===== src/rtl/reorder_buffer_pkg.sv =====
// Shared reorder-buffer types and constants, also used by the register-status
// table and the reservation stations.
package reorder_buffer_pkg;

    localparam int ROB_ENTRIES = 16;
    localparam int ROB_TAG_W   = 6;
    localparam int ROB_IDX_W   = 4;
    localparam int ROB_REG_W   = 5;
    localparam int ROB_DATA_W  = 32;

    localparam logic [ROB_TAG_W-1:0] ROB_INVALID_TAG = 6'b010000;

    typedef struct packed {
        logic                  busy;
        logic                  ready;
        logic [ROB_REG_W-1:0]  dest;
        logic [ROB_DATA_W-1:0] value;
    } rob_entry_t;

    // Only tags of the form {2'b00, idx} name an entry.
    function automatic logic rob_tag_valid(input logic [ROB_TAG_W-1:0] tag);
        return tag[ROB_TAG_W-1:ROB_IDX_W] == '0;
    endfunction

    function automatic logic [ROB_TAG_W-1:0] rob_make_tag(input logic [ROB_IDX_W-1:0] idx);
        return {2'b00, idx};
    endfunction

endpackage


===== src/rtl/reorder_buffer_ptr.sv =====
// rob_ptr: 4-bit wrapping pointer with increment and synchronous clear;
// clear wins over increment.
module rob_ptr
    import reorder_buffer_pkg::*;
(
    input  logic                 clk,
    input  logic                 rst,
    input  logic                 inc,
    input  logic                 clr,
    output logic [ROB_IDX_W-1:0] ptr
);

    logic [ROB_IDX_W-1:0] ptr_q;
    logic [ROB_IDX_W-1:0] ptr_d;

    always_comb begin
        ptr_d = ptr_q;
        if (clr) begin
            ptr_d = '0;
        end else if (inc) begin
            ptr_d = ptr_q + ROB_IDX_W'(1);
        end
    end

    // NOTE: state registers use non-blocking assignments; next state is
    // computed with blocking assignments in always_comb only.
    always_ff @(posedge clk or posedge rst) begin
        if (rst) begin
            ptr_q <= '0;
        end else begin
            ptr_q <= ptr_d;
        end
    end

    assign ptr = ptr_q;

endmodule


===== src/rtl/reorder_buffer.sv =====
// 16-entry in-order-retire reorder buffer with CDB capture and operand query.
// Optional macro ROB_CDB_BYPASS_EN forwards a same-cycle CDB result to the query port.
module reorder_buffer
    import reorder_buffer_pkg::*;
#(
    parameter int ENTRIES = 16,
    parameter int DATA_W  = 32
) (
    input  logic                 clk,
    input  logic                 rst,
    input  logic                 alloc_valid,
    input  logic [4:0]           alloc_dest,
    output logic                 alloc_ready,
    output logic [ROB_TAG_W-1:0] alloc_tag,
    input  logic                 cdb_valid,
    input  logic [ROB_TAG_W-1:0] cdb_tag,
    input  logic [DATA_W-1:0]    cdb_value,
    input  logic [ROB_TAG_W-1:0] query_tag,
    output logic                 query_ready,
    output logic [DATA_W-1:0]    query_value,
    output logic                 commit_valid,
    output logic [4:0]           commit_reg,
    output logic [ROB_TAG_W-1:0] commit_tag,
    output logic [DATA_W-1:0]    commit_value,
    input  logic                 flush,
    output logic [4:0]           count
);

    rob_entry_t entries_q [ENTRIES];
    rob_entry_t entries_d [ENTRIES];

    logic [4:0]           count_q, count_d;
    logic                 commit_valid_q, commit_valid_d;
    logic [4:0]           commit_reg_q, commit_reg_d;
    logic [ROB_TAG_W-1:0] commit_tag_q, commit_tag_d;
    logic [DATA_W-1:0]    commit_value_q, commit_value_d;

    logic [ROB_IDX_W-1:0] head, tail;
    logic [ROB_IDX_W-1:0] cdb_idx, query_idx;
    logic                 alloc_fire, commit_fire, cdb_hit, query_hit;

    assign cdb_idx     = cdb_tag[ROB_IDX_W-1:0];
    assign query_idx   = query_tag[ROB_IDX_W-1:0];
    assign alloc_ready = (count_q != 5'(ENTRIES));
    assign alloc_tag   = alloc_ready ? rob_make_tag(tail) : ROB_INVALID_TAG;
    assign alloc_fire  = alloc_valid && alloc_ready;
    assign commit_fire = (count_q != '0) && entries_q[head].ready;
    assign cdb_hit     = cdb_valid && rob_tag_valid(cdb_tag) && entries_q[cdb_idx].busy;
    assign query_hit   = rob_tag_valid(query_tag) && entries_q[query_idx].busy;

    rob_ptr u_head (
        .clk (clk),
        .rst (rst),
        .inc (commit_fire && !flush),
        .clr (flush),
        .ptr (head)
    );

    rob_ptr u_tail (
        .clk (clk),
        .rst (rst),
        .inc (alloc_fire && !flush),
        .clr (flush),
        .ptr (tail)
    );

    // Flush overrides allocation, CDB capture and commit on the same edge.
    always_comb begin
        entries_d      = entries_q;
        count_d        = count_q;
        commit_valid_d = 1'b0;
        commit_reg_d   = commit_reg_q;
        commit_tag_d   = commit_tag_q;
        commit_value_d = commit_value_q;
        if (flush) begin
            for (int i = 0; i < ENTRIES; i++) begin
                entries_d[i].busy  = 1'b0;
                entries_d[i].ready = 1'b0;
            end
            count_d = '0;
        end else begin
            if (alloc_fire) begin
                entries_d[tail] = '{busy: 1'b1, ready: 1'b0, dest: alloc_dest, value: '0};
            end
            if (cdb_hit) begin
                entries_d[cdb_idx].ready = 1'b1;
                entries_d[cdb_idx].value = ROB_DATA_W'(cdb_value);
            end
            if (commit_fire) begin
                commit_valid_d  = 1'b1;
                commit_reg_d    = entries_q[head].dest;
                commit_tag_d    = rob_make_tag(head);
                commit_value_d  = DATA_W'(entries_q[head].value);
                entries_d[head] = '0;
            end
            count_d = count_q + {4'd0, alloc_fire} - {4'd0, commit_fire};
        end
    end

    // NOTE: the entry array is reset explicitly because a mid-run reset must
    // drop every in-flight entry; it is small enough to live in flops.
    always_ff @(posedge clk or posedge rst) begin
        if (rst) begin
            for (int i = 0; i < ENTRIES; i++) begin
                entries_q[i] <= '0;
            end
            count_q        <= '0;
            commit_valid_q <= 1'b0;
            commit_reg_q   <= '0;
            commit_tag_q   <= '0;
            commit_value_q <= '0;
        end else begin
            entries_q      <= entries_d;
            count_q        <= count_d;
            commit_valid_q <= commit_valid_d;
            commit_reg_q   <= commit_reg_d;
            commit_tag_q   <= commit_tag_d;
            commit_value_q <= commit_value_d;
        end
    end

    always_comb begin
        query_ready = 1'b0;
        query_value = '0;
        if (query_hit && entries_q[query_idx].ready) begin
            query_ready = 1'b1;
            query_value = DATA_W'(entries_q[query_idx].value);
        end
`ifdef ROB_CDB_BYPASS_EN
        if (query_hit && cdb_valid && rob_tag_valid(cdb_tag) && (cdb_idx == query_idx)) begin
            query_ready = 1'b1;
            query_value = cdb_value;
        end
`endif
    end

    assign commit_valid = commit_valid_q;
    assign commit_reg   = commit_reg_q;
    assign commit_tag   = commit_tag_q;
    assign commit_value = commit_value_q;
    assign count        = count_q;

endmodule


===== config.mk =====
export PLATFORM = asap7
export DESIGN_NAME = reorder_buffer
export DESIGN_NICKNAME = d
export VERILOG_FILES = /design/src/rtl/reorder_buffer_pkg.sv /design/src/rtl/reorder_buffer_ptr.sv /design/src/rtl/reorder_buffer.sv
export SDC_FILE = /design/constraint.sdc
export NUM_CORES = 2
export LEC_CHECK = 0
export BUFFER_PORTS_ARGS = -buffer_cell BUFx2_ASAP7_75t_R
export CORE_MARGIN = 0.75
export CORE_UTILIZATION = 30
export CORNER = WC
export CTS_CLUSTER_DIAMETER = 40
export DETAILED_ROUTE_END_ITERATION = 10
export PLACE_DENSITY = 0.56
export SLEW_MARGIN = 20
export SYNTH_ARGS = -nofsm -noshare
export SYNTH_HDL_FRONTEND = slang
export SYNTH_HIERARCHICAL = 1
export SYNTH_MINIMUM_KEEP_SIZE = 0
export SYNTH_SLANG_ARGS = --single-unit

===== constraint.sdc =====
# times in ps, capacitances in fF
create_clock -name clk -period 10480 [get_ports clk]
set_input_delay 1048 -clock clk [delete_from_list [all_inputs] [get_ports clk]]
set_output_delay 1048 -clock clk [all_outputs]
set_load 2 [all_outputs]

## Word-level counts from Yosys, hierarchy flattened

Index checks and enable logic that the tools add are counted.

- Bits in registers: 679
- Logic and storage cells: 159
- Input bits: 54
- Output and inout bits: 89

- Magnitude comparators: 7
- Bitwise gates (word level): 7
- Reductions and logical operators: 18
- Equal/unequal tests: 1
- Mux-type cells: 51
- Add/sub/neg operators: 4

Operators by type and width:

| operator | count |
|---|---|
| 624-bit 2-to-1 mux | 5 |
| 624-bit bitwise mux | 3 |
| 624-bit AND | 1 |
| 39-bit demux with 4-bit select | 4 |
| 624-bit inverter | 1 |
| 39-bit binary-select mux with 4-bit select | 3 |
| 39-bit 2-to-1 mux | 6 |
| 38-bit 2-to-1 mux | 3 |
| 32-bit 2-to-1 mux | 2 |
| 2-bit 2-to-1 mux | 16 |
| 5-bit >= comparator, second input constant | 4 |
| 4-bit inverter with 5-bit output | 4 |
| 4-bit 2-to-1 mux | 4 |
| 5-bit by 1-bit < comparator with 1-bit output, second input constant | 3 |
| 1-bit logical AND | 11 |
| 5-bit 2-to-1 mux | 2 |
| 4-bit by 1-bit adder with 4-bit output, second input constant | 2 |
| 5-bit by 1-bit adder with 5-bit output | 1 |
| 5-bit != test, second input constant | 1 |
| 5-bit nonzero test | 1 |
| 5-bit by 1-bit subtractor with 5-bit output | 1 |
| 2-bit logical NOT | 2 |
| 2-bit nonzero test | 2 |
| 1-bit 2-to-1 mux | 3 |
| 3 further kinds | 3 |

## Depth between registers and ports, before layout

- Word-level depth: 15
- Gate-level depth with buffers: 16
- Gate-level depth less buffers: 13

## By module

Netlist, hierarchy kept.

Modules (own cells, without submodules):

| module | seq. area each (um^2) | cells an instance | area an instance (um^2) | times used |
|---|---|---|---|---|
| reorder_buffer | 254.363 | 4456 | 596.993 | 1 |
| rob_ptr | 1.516 | 23 | 3.310 | 2 |

## Least setup slack after synthesis

No wires, ideal clock.

- Kind: input-to-output
- Start point: input port query_tag[1]
- End point: output port query_value[22]
- Arrival time: 1431.6 ps
- Data required time: 9432.0 ps
- Setup slack: 8000.4 ps
- Stages on the path: 9
- Path through: BUFx2 > INVx1 > OR3x1 > AND3x1 > OR3x1 > AO21x1 > AOI211x1 > BUFx2 > OA21x2

- Cells in the longest elaborated chain, start to end: 7

Ends and longest elaborated chain:

| item | RTL line | source |
|---|---|---|
| start: declaration | reorder_buffer.sv:18 | `input logic [ROB_TAG_W-1:0] query_tag,` |
| 4-bit inverter with 5-bit output (implied by the code) (*) | reorder_buffer.sv:49, reorder_buffer.sv:125, reorder_buffer.sv:127 |  |
| 39-bit binary-select mux with 4-bit select (*) | reorder_buffer.sv:49, reorder_buffer.sv:125, reorder_buffer.sv:127 |  |
| 39-bit 2-to-1 mux (implied by the code) (*) (2 in a row) | reorder_buffer.sv:127 | `query_value = DATA_W'(entries_q[query_idx].value);` |
| 1-bit logical AND | reorder_buffer.sv:49 | `assign query_hit = rob_tag_valid(query_tag) && entries_q[query_idx].busy;` |
| 1-bit logical AND | reorder_buffer.sv:125 | `if (query_hit && entries_q[query_idx].ready) begin` |
| 32-bit 2-to-1 mux (*) | reorder_buffer.sv:125 |  |
| end: declaration | reorder_buffer.sv:20 | `output logic [DATA_W-1:0] query_value,` |

Mark *: on every way between the ends. The rest lies on a longest branch, timed or not. The select of a mux whose other input is x is not followed.

## Worst setup path in the final report

- Start point: input port query_tag[0]
- End point: output port query_value[22]

Same word-level chain as after synthesis.

==> key figures <==
Logic synthesis
  • Post-Syn Instances: ~4,500
  • Ys flop type: DFFASRHQNx1
  • Netlist Area Pre-Place: 603.6 µm²
  • Top cells by area, synth: DFFASRHQNx1 43%, OA211x2 11%, NAND2x1 8.6%
  • Seq/Total Area, Yosys: between 40 and 50%
  • Largest area contributor in the netlist: DFFASRHQNx1
  • Most frequent cell after synthesis: INVx1
  • Commonest cells post-synth: 680 x INVx1, 679 x DFFASRHQNx1, 596 x NAND2x1
  • Ys Warns: 34
  • Count of cell types in the netlist: 36
  • Synth Area per Inst: 0.1341 µm²
  • FF+latch count, synth: slightly below 700
  • Share of the synthesized area in the top cell type: around 43%
  • FFs w/ async S/R, synth: 100.0%

STA
  • Final Max Tran Viols: 0
  • Worst-Margin Slew: 266.6 ps
  • Final hold slack: 85.80 ps
  • Final hold vios: 0
  • Total negative slack: 0 ps
  • Clock skew: 13.80 ps
  • Final Cycle Share: 27.31%
  • Minimum clock period: 2862 ps
  • Final setup vio count: 0
  • Slew HR: around 17%
  • Max Fclk: approximately 0.35 GHz
  • RSZ-0062 raised after global routing: no

Finish
  • Diodes inserted: 0
  • Ratio of cells with drive above 1 in the final layout: 25.99%
  • Area delta synth->final: 7.517%
  • # nets final: 4,969
  • Filler instances: 9,355
  • Largest reg by FF count: entries_q
  • Final Non-Filler Cells: about 5,400
  • Largest register FFs: 624
  • Fin util: 32.50%
  • Fin area: approximately 650 µm²

Clocking
  • Clk slew on worst S/H paths: 23 ps
  • # H-tree levels: 2
  • Worst-skew pair later-pin latency: 125 ps
  • Num CTS Buffers: 41
  • CTS resizes: 0
  • CTS max path bufs: 3
  • Clock Tree Root: BUFx16f
  • Hold Buf Count CTS: 0
  • Setup bufs post-CTS: 0
  • TritonCTS clock tree: built
  • CTS sink cnt: around 680

GRT
  • Grt ovf: 0
  • GRT Total Usage: 10.26%
  • First-pass GRT wire length: 26,610 µm
  • Vias in the first global route: 39,162
  • Largest net degree at the start of global routing: 103

Place
  • Number of placed cells counting well taps: about 5,300
  • Placed inst area: 622.4 µm²
  • GPL Wtd Cong: 0.5686
  • Buffers on Ports: between 100 and 150
  • DPL Wire Length: 11,200 µm

Setup path
  • Worst Setup End Kind: output port
  • Crit path required time: 9432 ps
  • Startpoint Class: input port
  • Peak fanout along the critical path: 70
  • Crit path kind: input port to output port
  • CP arrival: 1814 ps
  • R2R depth: 8

Floorplanning
  • Die area: between 0.002 and 0.0025 mm²
  • Row cnt: ~170
  • Placeable Area: roughly 0.002 mm²
  • Initial Util: 30.23%
  • Die W: 46.36 µm
  • Die height: about 46 µm
  • IO Count: about 140

Route
  • First-pass DRT Iterations: 5
  • DRC: 0
  • WL/cell: about 3.6 µm
  • Vias per Instance: 8.820
  • M4 routed WL: 2386 µm
  • M2 wire length: 7336 µm
  • Routed WL: around 19,000 µm
  • Post-route antenna net violation count: 0
  • Routed via count: 47,258
  • M3 WL post-DR: 8935 µm
  • 1st-iter DRT viols: 1,478

Power and ir drop
  • Peak VDD IR: 115.7 µV
  • P_leak: 6.861 µW
  • Pwr/cell area: ~180 mW/mm²

Status
  • Status: complete, no violations

Job
  • Max-cap violation count: 0

Hold path
  • Hold path cells: 1
  • Worst hold path class: flip-flop to flip-flop
==> worst paths after layout <==
path	start	endpoint	slack [ps]
worst min-delay path	entries_q[188]$_DFFE_PP0N_	entries_q[188]$_DFFE_PP0N_	86
min in group asynchronous	rst	u_tail/ptr[3]$_DFFE_PP0P_	947
worst max-delay path	query_tag[0]	query_value[22]	7618
worst max register to register	u_head/ptr[2]$_DFFE_PP0P_	entries_q[576]$_DFFE_PP0N_	9500
max in group asynchronous	rst	entries_q[483]$_DFFE_PP0N_	8771
worst min register to register	entries_q[188]$_DFFE_PP0N_	entries_q[188]$_DFFE_PP0N_	86
==> power breakdown <==
group / internal (µW) / switching, µW / total, µW
Sequential: 36.4 / 0.647 / 38.3
Clock: 33.7 / 23.4 / 57.6
Combinational: 6.77 / 11.8 / 23.8
==> area by class of cell <==
| cell class | instances | area (µm²) | share of cell area (%) |
|---|---|---|---|
| clock buffer | 56 | 19.64 | 3.026 |
| timing repair buffer | 251 | 24.17 | 3.725 |
| multi-input combinational | 2569 | 273.0 | 42.07 |
| tap | 413 | 12.04 | 1.856 |
| tie | 682 | 29.83 | 4.597 |
| sequential | 679 | 257.4 | 39.66 |
| clock inverter | 18 | 2.129 | 0.3280 |
| inverter | 690 | 30.75 | 4.738 |
==> cells in the final DEF (no fill, tap or decap), types with 4 or more instances in the layout <==
master         n
AND4x1         9
INVx1        672
INVx5          4
AO21x2         9
NAND2x1      596
BUFx6f         6
INVx4          7
BUFx10         9
AO22x2       210
AO21x1        38
OAI21x1        8
OR2x2         18
AO32x1       141
BUFx24        37
OR3x1        344
BUFx4f        12
OAI22x1       20
OR4x1          6
BUFx5         23
BUFx2        177
OA21x2        98
INVx3         11
TIEHIx1      679
BUFx16f       13
BUFx3         19
OA211x2      580
BUFx8          5
AND3x1       164
DFFASRHQNx1  679
AND2x2        20
NOR2x1        39
AOI21x1       32
INVx2          8
AO22x1       221
==> routing by layer <==
layer	track usage, %	vias to the layer above
M2	26.02	27652
M6	0	0
M3	19.96	3728
M5	1.723	2
M1	-	15650
M7	0	-
M4	2.473	226
==> per-stage QoR <==
step | worst slack (ps) | power [µW]
global placement | 7647 | 62.31
global route | 7600 | 122.8
CTS | 7647 | 119.4
floorplan | 6126 | 58.38
detailed placement | 7649 | 62.43
finish | 7618 | 119.6
==> logic make-up (layout without fill, tap and decap cells) <==
family,after synthesis,count (layout),share of synthesized area [%]
fa+ha+maj,1,1,0.03382
simple gates,1202,1202,17.51
flops,679,679,42.64
compound gates,1362,1362,27.57
other cells,4,682,0.02899
buf+inv,1250,1015,12.11
xor+xnor,4,4,0.1063
==> worst max-delay path: stages <==
cell and delay (ps):
BUFx8 53, BUFx5 109, BUFx5 141, BUFx3 126, NAND2x1 27, OA211x2 64
OR3x1 46, AND3x1 29, OA21x2 40, BUFx2 35
(Power assumes the default switching activity.)
